--- src/rtl/multicycle_control.sv ---
// multicycle_control
//
// Main control FSM for the multicycle RISC-V core. It steps each instruction
// through fetch, decode, execute, memory and writeback. It drives the ALU
// operation class consumed by ALUControl and every datapath enable and select.
// The core uses one unified instruction/data memory, and each access completes
// when mem_ready is high. A watchdog bounds how long the FSM waits on memory.
//
// Optional feature macro: ITYPE_EN
//   defined   -> opcode 0010011 (OP-IMM) executes via EXECI then ALUWB
//   undefined -> opcode 0010011 is reported as illegal and EXECI is unreachable
//
// Parameters
//   TIMEOUT      max cycles spent waiting for mem_ready in FETCH/MEMREAD/MEMWRITE
//                (0 disables the watchdog)
//
// Ports
//   clk          rising-edge clock
//   rst_n        asynchronous active-low reset
//   opcode       instr[6:0] from the instruction register
//   zero         ALU zero flag (branch decision)
//   mem_ready    memory access completes this cycle
//   pc_write     PC register enable
//   adr_src      memory address select: 0 PC, 1 ALUOut
//   ir_write     instruction register + oldPC enable
//   mem_write    memory write strobe
//   reg_write    register file write enable
//   result_src   00 ALUOut, 01 memory data, 10 ALU result
//   alu_src_a    00 PC, 01 oldPC, 10 rs1
//   alu_src_b    00 rs2, 01 immediate, 10 constant 4
//   alu_op       00 add, 01 sub/branch, 10 funct decode
//   illegal_op   one-cycle pulse on an unsupported opcode in DECODE
//   mem_timeout  one-cycle pulse when the memory watchdog expires
//   state_o      current state encoding (debug)

module multicycle_control #(
    parameter int TIMEOUT = 16
) (
    input  logic       clk,
    input  logic       rst_n,
    input  logic [6:0] opcode,
    input  logic       zero,
    input  logic       mem_ready,
    output logic       pc_write,
    output logic       adr_src,
    output logic       ir_write,
    output logic       mem_write,
    output logic       reg_write,
    output logic [1:0] result_src,
    output logic [1:0] alu_src_a,
    output logic [1:0] alu_src_b,
    output logic [1:0] alu_op,
    output logic       illegal_op,
    output logic       mem_timeout,
    output logic [3:0] state_o
);

    typedef enum logic [3:0] {
        FETCH    = 4'd0,
        DECODE   = 4'd1,
        MEMADR   = 4'd2,
        MEMREAD  = 4'd3,
        MEMWB    = 4'd4,
        MEMWRITE = 4'd5,
        EXECR    = 4'd6,
        ALUWB    = 4'd7,
        BEQ      = 4'd8,
        EXECI    = 4'd9
    } state_t;

    localparam logic [6:0] OP_LW  = 7'b0000011;
    localparam logic [6:0] OP_SW  = 7'b0100011;
    localparam logic [6:0] OP_R   = 7'b0110011;
    localparam logic [6:0] OP_BEQ = 7'b1100011;
    localparam logic [6:0] OP_I   = 7'b0010011;

`ifdef ITYPE_EN
    localparam bit ITYPE_ON = 1'b1;
`else
    localparam bit ITYPE_ON = 1'b0;
`endif

    // The counter only has to reach TIMEOUT-1, so it needs clog2(TIMEOUT) bits.
    localparam int CW = (TIMEOUT > 2) ? $clog2(TIMEOUT) : 1;
    localparam logic [CW-1:0] WD_LAST = (TIMEOUT > 0) ? CW'(TIMEOUT - 1) : '0;

    state_t          state;
    state_t          state_next;
    logic [CW-1:0]   wd_count;
    logic [CW-1:0]   wd_count_next;
    logic            wait_state;
    logic            expired;

    // State register and watchdog counter. Reset forces FETCH immediately.
    always_ff @(posedge clk or negedge rst_n) begin
        if (!rst_n) begin
            state    <= FETCH;
            wd_count <= '0;
        end else begin
            state    <= state_next;
            wd_count <= wd_count_next;
        end
    end

    // The watchdog expires on the last allowed wait cycle, and only if memory is
    // still not ready. A mem_ready in that same cycle lets the access complete.
    always_comb begin
        wait_state = (state == FETCH) || (state == MEMREAD) || (state == MEMWRITE);
        expired    = (TIMEOUT > 0) && wait_state && !mem_ready && (wd_count == WD_LAST);
    end

    // The count restarts whenever a wait state is entered. Leaving a state counts
    // as entry, and so does retrying FETCH after an expiry. Otherwise the count
    // advances once per idle memory cycle.
    always_comb begin
        wd_count_next = wd_count;
        if ((state_next != state) || expired) begin
            wd_count_next = '0;
        end else if (wait_state && !mem_ready) begin
            wd_count_next = wd_count + 1'b1;
        end
    end

    // Next-state logic and Moore output decode. When the watchdog fires, every
    // strobe stays low and the FSM returns to FETCH. The PC is left untouched,
    // so the same instruction is fetched again.
    always_comb begin
        state_next  = state;
        pc_write    = 1'b0;
        adr_src     = 1'b0;
        ir_write    = 1'b0;
        mem_write   = 1'b0;
        reg_write   = 1'b0;
        result_src  = 2'b00;
        alu_src_a   = 2'b00;
        alu_src_b   = 2'b00;
        alu_op      = 2'b00;
        illegal_op  = 1'b0;
        mem_timeout = 1'b0;

        case (state)
            FETCH: begin
                alu_src_b  = 2'b10;
                result_src = 2'b10;
                if (mem_ready) begin
                    ir_write   = 1'b1;
                    pc_write   = 1'b1;
                    state_next = DECODE;
                end else if (expired) begin
                    mem_timeout = 1'b1;
                    state_next  = FETCH;
                end
            end
            DECODE: begin
                // oldPC + imm is precomputed here so BEQ can load it as the target
                alu_src_a = 2'b01;
                alu_src_b = 2'b01;
                case (opcode)
                    OP_LW, OP_SW: state_next = MEMADR;
                    OP_R:         state_next = EXECR;
                    OP_BEQ:       state_next = BEQ;
                    OP_I: begin
                        if (ITYPE_ON) begin
                            state_next = EXECI;
                        end else begin
                            illegal_op = 1'b1;
                            state_next = FETCH;
                        end
                    end
                    default: begin
                        illegal_op = 1'b1;
                        state_next = FETCH;
                    end
                endcase
            end
            MEMADR: begin
                alu_src_a  = 2'b10;
                alu_src_b  = 2'b01;
                state_next = (opcode == OP_SW) ? MEMWRITE : MEMREAD;
            end
            MEMREAD: begin
                adr_src = 1'b1;
                if (mem_ready) begin
                    state_next = MEMWB;
                end else if (expired) begin
                    mem_timeout = 1'b1;
                    state_next  = FETCH;
                end
            end
            MEMWB: begin
                result_src = 2'b01;
                reg_write  = 1'b1;
                state_next = FETCH;
            end
            MEMWRITE: begin
                adr_src = 1'b1;
                if (mem_ready) begin
                    mem_write  = 1'b1;
                    state_next = FETCH;
                end else if (expired) begin
                    mem_timeout = 1'b1;
                    state_next  = FETCH;
                end else begin
                    mem_write = 1'b1;
                end
            end
            EXECR: begin
                alu_src_a  = 2'b10;
                alu_op     = 2'b10;
                state_next = ALUWB;
            end
            ALUWB: begin
                reg_write  = 1'b1;
                state_next = FETCH;
            end
            BEQ: begin
                alu_src_a  = 2'b10;
                alu_op     = 2'b01;
                pc_write   = zero;
                state_next = FETCH;
            end
            EXECI: begin
                alu_src_a  = 2'b10;
                alu_src_b  = 2'b01;
                state_next = ALUWB;
            end
            default: state_next = FETCH;
        endcase

        // During reset the state is already FETCH through the async clear. The
        // strobes still need gating here, because FETCH decodes them from mem_ready.
        if (!rst_n) begin
            pc_write    = 1'b0;
            ir_write    = 1'b0;
            mem_write   = 1'b0;
            reg_write   = 1'b0;
            illegal_op  = 1'b0;
            mem_timeout = 1'b0;
        end
    end

    assign state_o = state;

endmodule

--- config.mk ---
export PLATFORM = asap7
export DESIGN_NAME = multicycle_control
export DESIGN_NICKNAME = d
export VERILOG_FILES = /design/src/rtl/multicycle_control.sv
export SDC_FILE = /design/constraint.sdc
export NUM_CORES = 1
export LEC_CHECK = 0
export ABC_AREA = 1
export BUFFER_PORTS_ARGS = -buffer_cell BUFx2_ASAP7_75t_R
export CORE_ASPECT_RATIO = 0.6
export CORE_MARGIN = 1
export CORE_UTILIZATION = 35
export CORNER = BC
export CTS_CLUSTER_DIAMETER = 25
export CTS_CLUSTER_SIZE = 28
export DETAILED_ROUTE_END_ITERATION = 12
export PLACE_DENSITY_LB_ADDON = 0.12
export RECOVER_POWER = 50
export SLEW_MARGIN = 10
export SYNTH_ARGS = -nofsm -noshare
export SYNTH_HDL_FRONTEND = slang
export SYNTH_SLANG_ARGS = --single-unit
--- constraint.sdc ---
# times in ps, capacitances in fF
create_clock -name clk -period 589 [get_ports clk]
set_input_delay 29.45 -clock clk [delete_from_list [all_inputs] [get_ports clk]]
set_output_delay 29.45 -clock clk [all_outputs]
set_load 5 [all_outputs]
==> results of run 1 <==
-- per-layer routing --
metal  track usage (%)  vias up
M6                   0        0
M2               13.51      553
M3               8.059       52
M4               2.553       20
M1                   -      435
M7                   0        -
M5               2.044        0
-- sequential cells by signal, indices dropped and copies added (netlist names) --
| register | flops |
|---|---|
| wd_count | 4 |
| state_o | 4 |
-- placed cells by master, fill, tap and decap left out, types with 2 or more instances in the layout --
| master | Yosys | final |
|---|---|---|
| NOR2x1 | 16 | 17 |
| OAI21x1 | 5 | 5 |
| INVx1 | 18 | 20 |
| AOI21x1 | 5 | 5 |
| DFFASRHQNx1 | 8 | 8 |
| NOR3x1 | 5 | 5 |
| NAND3x1 | 6 | 6 |
| AO21x1 | 6 | 6 |
| TIEHIx1 | 1 | 8 |
| XOR2x2 | 2 | 2 |
| BUFx2 | 1 | 32 |
| NAND2x2 | 6 | 6 |
| AND2x2 | 4 | 4 |
| AND4x1 | 2 | 2 |
| AND3x1 | 4 | 4 |
| NOR2x2 | 5 | 4 |
| NAND2x1 | 15 | 15 |
-- kinds of logic (layout without fill, tap and decap cells) --
group	after synthesis	after routing	share of synthesized area [%]
xor gates and xnor gates	3	3	3.388
and+or+nand+nor	65	65	50.51
AOI/OAI and AO/OA	17	17	13.14
other	1	8	0.3080
DFF	8	8	21.36
buffers and inverters	26	55	11.29
-- critical path, cell delays in order, from the launching register on --
cell and delay [ps]:
DFFASRHQNx1 73, NAND2x1 27, NOR2x1 28, OAI21x1 36, NOR2x1 16, INVx1 8, AND4x1 20, BUFx2 20
-- worst max-delay path by stage --
| stage | startpoint | to | slack (ps) | cells after the start |
|---|---|---|---|---|
| 6_report | state_o[1] | mem_write | 301 | 7 |
| 5_1_grt | state_o[1] | mem_write | 291 | 7 |
| 4_1_cts | state_o[1] | mem_write | 307 | 7 |
| 3_5_place_dp | state_o[1] | mem_write | 339 | 7 |
| 3_3_place_gp | state_o[1] | mem_write | 342 | 7 |
| 2_1_floorplan | state_o[2] | mem_write | 353 | 8 |
-- area by class of cell --
class | count | area share (%)
multi-input cells | 85 | 54.54
clock buffers | 3 | 1.261
tie cells | 8 | 2.017
well taps | 34 | 5.714
flip-flops and latches | 8 | 17.48
inverters | 23 | 6.807
repair buffers | 29 | 12.18
-- metrics by stage --
| stage | util [%] | total power (W) | area (um2) | setup WS (ps) |
|---|---|---|---|---|
| after detailed placement | 46.08 | 0.0002070 | 17.25 | 338.7 |
| after global routing | 46.36 | 0.0002250 | 17.35 | 290.9 |
| after floorplan | - | 0.0001850 | 14.51 | 353.0 |
| final | 46.36 | 0.0002161 | 17.35 | 301.5 |
| after global placement | 46.08 | 0.0002072 | 17.25 | 342.2 |
| after CTS | 46.67 | 0.0002211 | 17.47 | 307.2 |
-- where the power goes --
group | total [W] | switching, W | internal, W
combinational | 0.000164 | 0.000108 | 0.0000562
sequential | 0.0000388 | 0.0000138 | 0.0000249
clock | 0.0000135 | 0.00000672 | 0.00000681
total | 0.000216 | 0.000128 | 0.0000879
==> results.json, run 1 <==
{
  "synth.most_common_cell": "INVx1",
  "grt_overflow_total": 0,
  "diodes": 0,
  "cts_tree": "built",
  "clock_path_buffers": 2,
  "tritoncts.num_buffers": 3,
  "clk_latency_ps": 27,
  "multi_input_area_um2": 9.462,
  "grt_pass1_wl_um": 473,
  "ys_types": 25,
  "start_util_pct": 37.94,
  "finalHoldViolCount": 0,
  "worst_pin_slew_ps": 78.85,
  "async_flop_share_pct": 100.0,
  "nets": 169,
  "die_h_um": 6.934,
  "synth_seq_cells": 8,
  "grt_max_degree": 15,
  "via_per_inst": 5.579,
  "vdd.ir_drop.worst_uv": 2442,
  "rows": 17,
  "setup_viol": 0,
  "m2Wirelength_um": 129,
  "top_layer_used": "M5",
  "maxSlewViolCount": 0,
  "leakage_nw": 9.501,
  "startpoint_type": "register",
  "cts_setup_buffers": 0,
  "fp.dieArea_um2": 70.89,
  "period_share_pct": 48.82,
  "yosysTopAreaCell": "DFFASRHQNx1",
  "status": "finished clean",
  "ys.flop_type": "DFFASRHQNx1",
  "grt_pass1_vias": 1028,
  "synth_area_per_cell_um2": 0.1183,
  "synth_top_area_share_pct": 21.36,
  "final.min_clock_period_ps": 287.5,
  "ys_seq_area_share_pct": 21.36,
  "ios": 30,
  "crit_type": "reg -> out",
  "r2r-start": "state_o[0]",
  "r2r_cells": 10,
  "firstDrtPassIters": 3,
  "ant_nets": 0,
  "drtIter0Drc": 17,
  "grt_usage_pct": 5.257,
  "critPathRequiredTime_ps": 560,
  "synth_common_cells": "18 x INVx1, 16 x NOR2x1, 15 x NAND2x1",
  "wl_m4_um": 26,
  "fin_cells": 190,
  "crit_fanout": 7,
  "max_cap_viol_count": 0,
  "drive_gt1_share_pct": 34.62,
  "seq_area_um2": 3.033,
  "hold_slack_ps": 5.414,
  "vias": 1060,
  "post-route-drc-count": 0,
  "die_w_um": 10.22,
  "rsz0062_at_grt": "no",
  "post_drt_wl_per_cell_um": 1.474,
  "port-buffer-count": 29,
  "ys_warn_count": 1,
  "holdCritPathClass": "in -> async",
  "pwr_density_cell_nw_per_um2": 12450,
  "htreeDepth": 1,
  "tns_ps": 0,
  "finClkSkew_ps": 1.208,
  "r2r_slack_ps": 342,
  "hpwl_um": 241.6,
  "yosys-top-cells-area": "DFFASRHQNx1 21%, NOR2x1 9.9%, NAND2x1 9.2%, NAND3x1 6.8%, NAND2x2 6.2%",
  "drt_wl_total_um": 280,
  "syn_area_um2": 14.20,
  "r2r-end": "wd_count[3]",
  "syn2layout_area_growth_pct": 22.18,
  "dp.cells": 187,
  "post_cts_resized": 0,
  "hold_buffers": 0,
  "endpoint_kind": "output pin",
  "fmax_mhz": 3478,
  "coreArea_um2": 37.43,
  "m3_length_um": 111,
  "gp_congestion": 0.5228,
  "num-fill-cells": 230,
  "cts_sinks": 8,
  "clkTransAtPathRegs_ps": 11,
  "cts_root_buf": "BUFx2",
  "netlist_instances": 120,
  "slew_headroom_pct": 75.36,
  "worstPathArrival_ps": 258
}
(Power assumes the default switching activity.)
==> inputs of run 2 (changes only) <==
clock period = 276 ps   (was 589 ps; I/O delays follow)
==> run 2 against run 1 <==
Against the previous run:
- sequential cell count is the same
- clock skew is essentially flat
- sequential share of layout area shrank 0.22 points
- non-clock buffer count grew 3
- utilization grew 0.58 points
- critical path type unchanged
==> results.json, run 2 (synthesis results as in run 1) <==
{
  "vias": 1095,
  "startpoint_type": "register",
  "gp_congestion": 0.5319,
  "r2r_slack_ps": 26,
  "finalHoldViolCount": 0,
  "grt_overflow_total": 0,
  "max_cap_viol_count": 0,
  "r2r_cells": 10,
  "power_w": 0.0004673,
  "tritoncts.num_buffers": 3,
  "r2r-end": "wd_count[3]",
  "ios": 30,
  "vdd.ir_drop.worst_uv": 5253,
  "endpoint_kind": "output pin",
  "setup_viol": 0,
  "worstPathArrival_ps": 245,
  "period_share_pct": 93.80,
  "dpl_cell_area_um2": 17.25,
  "leakage_nw": 9.687,
  "drtIter0Drc": 23,
  "clkTransAtPathRegs_ps": 11,
  "grt_usage_pct": 5.475,
  "slew_headroom_pct": 78.52,
  "pwr_density_cell_nw_per_um2": 26600,
  "post_cts_resized": 0,
  "final.min_clock_period_ps": 258.9,
  "cts_sinks": 8,
  "die_w_um": 10.22,
  "crit_type": "reg -> out",
  "fp.dieArea_um2": 70.89,
  "hpwl_um": 247.9,
  "port-buffer-count": 29,
  "firstDrtPassIters": 2,
  "cts_root_buf": "BUFx2",
  "cts_tree": "built",
  "fmax_mhz": 3863,
  "rows": 17,
  "post-route-drc-count": 0,
  "crit_slowest_cell": "DFFASRHQNx1",
  "nets": 172,
  "m2Wirelength_um": 128,
  "finClkSkew_ps": 1.185,
  "clk_latency_ps": 27,
  "holdCritPathClass": "in -> async",
  "post_drt_wl_per_cell_um": 1.523,
  "clock_path_buffers": 2,
  "final_common_cell": "BUFx2",
  "crit_fanout": 5,
  "cp_top_family": "simple AND/OR/NAND/NOR gates",
  "via_per_inst": 5.674,
  "final_core_util_pct": 46.94,
  "htreeDepth": 1,
  "wl_m4_um": 29,
  "path_common_cell": "NAND2x2",
  "syn2layout_area_growth_pct": 23.72,
  "coreArea_um2": 37.43,
  "layout_common_cells": "35 x BUFx2, 20 x INVx1, 17 x NOR2x1",
  "m3_length_um": 120,
  "drt_wl_total_um": 294,
  "start_util_pct": 37.94,
  "ant_nets": 0,
  "status": "finished clean",
  "grt_pass1_vias": 1055,
  "fin_cells": 193,
  "grt_max_degree": 15,
  "dp.cells": 187,
  "worstPathCellList": "NAND2x2 > INVx3 > NAND2x2 > NAND2x2 > OAI21x1 > NOR2x1 > INVx1 > AND4x1 > BUFx2",
  "top_layer_used": "M5",
  "critPathBufInv": 3,
  "r2r-start": "state_o[0]",
  "drive_gt1_share_pct": 35.85,
  "die_h_um": 6.934,
  "max_stage_delay_ps": 66,
  "maxSlewViolCount": 0,
  "diodes": 0,
  "path_depth": 9,
  "critPathRequiredTime_ps": 262,
  "grt_pass1_wl_um": 484,
  "stdcell_area_um2": 17.57,
  "worst_pin_slew_ps": 68.75,
  "rsz0062_at_grt": "no",
  "tns_ps": 0
}
[run 2: worst max-delay path by stage]
stage / from / endpoint / slack (ps)
2_1_floorplan: state_o[2] / wd_count[0] / 53
3_3_place_gp: state_o[0] / wd_count[3] / 44
3_5_place_dp: state_o[1] / mem_write / 42
4_1_cts: state_o[1] / mem_write / 11
5_1_grt: state_o[2] / mem_write / 4
6_report: state_o[2] / mem_write / 17
[run 2: final cells by class]
type	count	area [um2]
timing repair buffer	32	2.333
inverter	23	1.181
sequential	8	3.033
fill	220	19.86
tap	34	0.9914
clock buffer	3	0.2187
multi-input combinational	85	9.462
tie	8	0.3499
[run 2: report_power, final]
group	switching, W	internal (W)
sequential	0.0000199	0.0000532
clock	0.0000148	0.0000146
combinational	0.000243	0.000122
total	0.000278	0.000190
[run 2: stage by stage]
stage,hold slack (ps),setup WS (ps)
global placement,18.02,44.24
floorplan,-3.104,53.18
CTS,1.067,10.64
finish,11.84,17.12
global route,11.74,4.362
detailed placement,18.27,42.12
[run 2: what timing repair did]
item / in CTS / in global routing
hold buffers: 1 / 1
endpoints found under the setup margin: 0 / 1
setup buffers: 0 / 1
hold endpoints to repair: 8 / 2
[run 2: per-layer routing]
| metal | up-vias | GRT usage (%) |
|---|---|---|
| M7 | - | 0 |
| M2 | 579 | 13.91 |
| M5 | 0 | 2.165 |
| M6 | 0 | 0 |
| M4 | 20 | 2.613 |
| M1 | 441 | - |
| M3 | 55 | 8.549 |
[run 2: worst reg2reg max path, stage delays in order (launching register included)]
cell and delay (ps):
DFFASRHQNx1 68, INVx1 31, NAND2x1 20, NOR2x1 23, NAND3x1 22, NAND3x1 15, INVx1 11, NAND2x1 8
NAND2x1 14, NAND2x2 13, NOR3x1 11
==> inputs of run 3 (changes only) <==
clock period = 320 ps   (was 276 ps; I/O delays follow)
==> run 3 against run 2 <==
Against the previous run:
- critical endpoint unchanged
- sequential share of layout area is 0.26 points higher
- die area stayed put
- total power is 15% lower
- sequential cell count stayed put
- combinational power is 18% lower
- non-clock buffer count is 2 lower
- largest power group unchanged
- register-to-register slack better by 43 ps
==> results.json, run 3 (synthesis results as in run 1) <==
{
  "endpoint_kind": "output pin",
  "pwr_density_cell_nw_per_um2": 22840,
  "cts_sinks": 8,
  "tns_ps": 0,
  "dp.cells": 187,
  "start_util_pct": 37.94,
  "die_h_um": 6.934,
  "grt_max_degree": 15,
  "max_cap_viol_count": 0,
  "drive_gt1_share_pct": 33.76,
  "grt_overflow_total": 0,
  "worstPathArrival_ps": 262,
  "hpwl_um": 247,
  "maxSlewViolCount": 0,
  "fin_cells": 191,
  "post-route-drc-count": 0,
  "finClkSkew_ps": 1.889,
  "cts_setup_buffers": 0,
  "drt_wl_total_um": 291,
  "clock_path_buffers": 2,
  "diodes": 0,
  "grt_pass1_wl_um": 459,
  "holdCritPathClass": "in -> async",
  "clk_latency_ps": 28,
  "crit_fanout": 7,
  "drtIter0Drc": 17,
  "fp.dieArea_um2": 70.89,
  "final_common_cell": "BUFx2",
  "firstDrtPassIters": 2,
  "ios": 30,
  "vias": 1073,
  "final.min_clock_period_ps": 278.2,
  "fmax_mhz": 3594,
  "via_per_inst": 5.618,
  "layout_common_cells": "33 x BUFx2, 20 x INVx1, 19 x NOR2x1",
  "vdd.ir_drop.worst_uv": 4459,
  "cp_top_family": "simple AND/OR/NAND/NOR gates",
  "syn2layout_area_growth_pct": 21.87,
  "dpl_cell_area_um2": 17.25,
  "stdcell_area_um2": 17.31,
  "finalWorstSetupSlack_ps": 41.76,
  "startpoint_type": "register",
  "max_stage_delay_ps": 74,
  "status": "finished clean",
  "nets": 170,
  "finalHoldViolCount": 0,
  "rsz0062_at_grt": "no",
  "period_share_pct": 86.95,
  "worstPathCellList": "NAND2x1 > NOR2x1 > OAI21x1 > NOR2x1 > INVx1 > AND4x1 > BUFx2",
  "setup_viol": 0,
  "crit_slowest_cell": "DFFASRHQNx1",
  "grt_pass1_vias": 1003,
  "critPathBufInv": 2,
  "slew_headroom_pct": 75.12,
  "coreArea_um2": 37.43,
  "tritoncts.num_buffers": 3,
  "ant_nets": 0,
  "grt_usage_pct": 5.115,
  "clkTransAtPathRegs_ps": 12,
  "cts_root_buf": "BUFx2",
  "num-fill-cells": 216,
  "post-place-ws_ps": 82.42,
  "port-buffer-count": 29,
  "leakage_nw": 9.441,
  "gp_congestion": 0.5265,
  "rows": 17,
  "path_common_cell": "NOR2x1",
  "critPathRequiredTime_ps": 304,
  "cts_tree": "built",
  "die_w_um": 10.22,
  "crit_type": "reg -> out",
  "htreeDepth": 1,
  "post_drt_wl_per_cell_um": 1.524,
  "worst_pin_slew_ps": 79.62
}
==> run 3: worst paths after layout <==
path / startpoint / endpoint / slack, ps / cells after the start
min reg2reg: wd_count[0] / wd_count[0] / 55 / 2
min in group clk: opcode[5] / state_o[3] / 15 / 3
max: state_o[1] / mem_write / 42 / 7
min: rst_n / state_o[0] / 2 / 2
max reg2reg: state_o[0] / wd_count[3] / 69 / 10
max in group asynchronous: rst_n / wd_count[3] / 306 / 2
==> run 3: timing repair <==
item                                   in CTS  in global routing
endpoints found under the hold margin       8                  0
hold buffers                                1                  0
gates resized for setup                     0                  0
==> run 3: power by group <==
group | internal, W | total (W) | switching (W)
sequential | 0.0000459 | 0.0000706 | 0.0000247
combinational | 0.000102 | 0.000299 | 0.000197
clock | 0.0000126 | 0.0000258 | 0.0000132
==> run 3: per-layer routing <==
layer  routed length (um)  vias to the layer above  global-route usage (%)
M7                      0                        -                       0
M6                      0                        0                       0
M5                     16                        0                   1.984
M4                     27                       20                   2.732
M3                    113                       49                   7.703
M2                    134                      567                   13.11
M1                      -                      437                       -
==> run 3: cell type report <==
class	instances	area, um2	area share (%)
multi-input combinational	85	9.346	54.00
inverter	23	1.181	6.824
tap	34	0.9914	5.729
tie	8	0.3499	2.022
timing repair buffer	30	2.187	12.64
clock buffer	3	0.2187	1.264
sequential	8	3.033	17.52
==> run 3: per-stage QoR <==
stage          total power [W]  hold slack (ps)  utilization (%)
2_1_floorplan        0.0003404          -0.9035                -
3_3_place_gp         0.0003812            20.46            46.08
5_1_grt              0.0004104            1.999            46.24
6_report             0.0003954            2.312            46.24
4_1_cts              0.0004084            2.683            46.86
3_5_place_dp         0.0003816            20.31            46.08
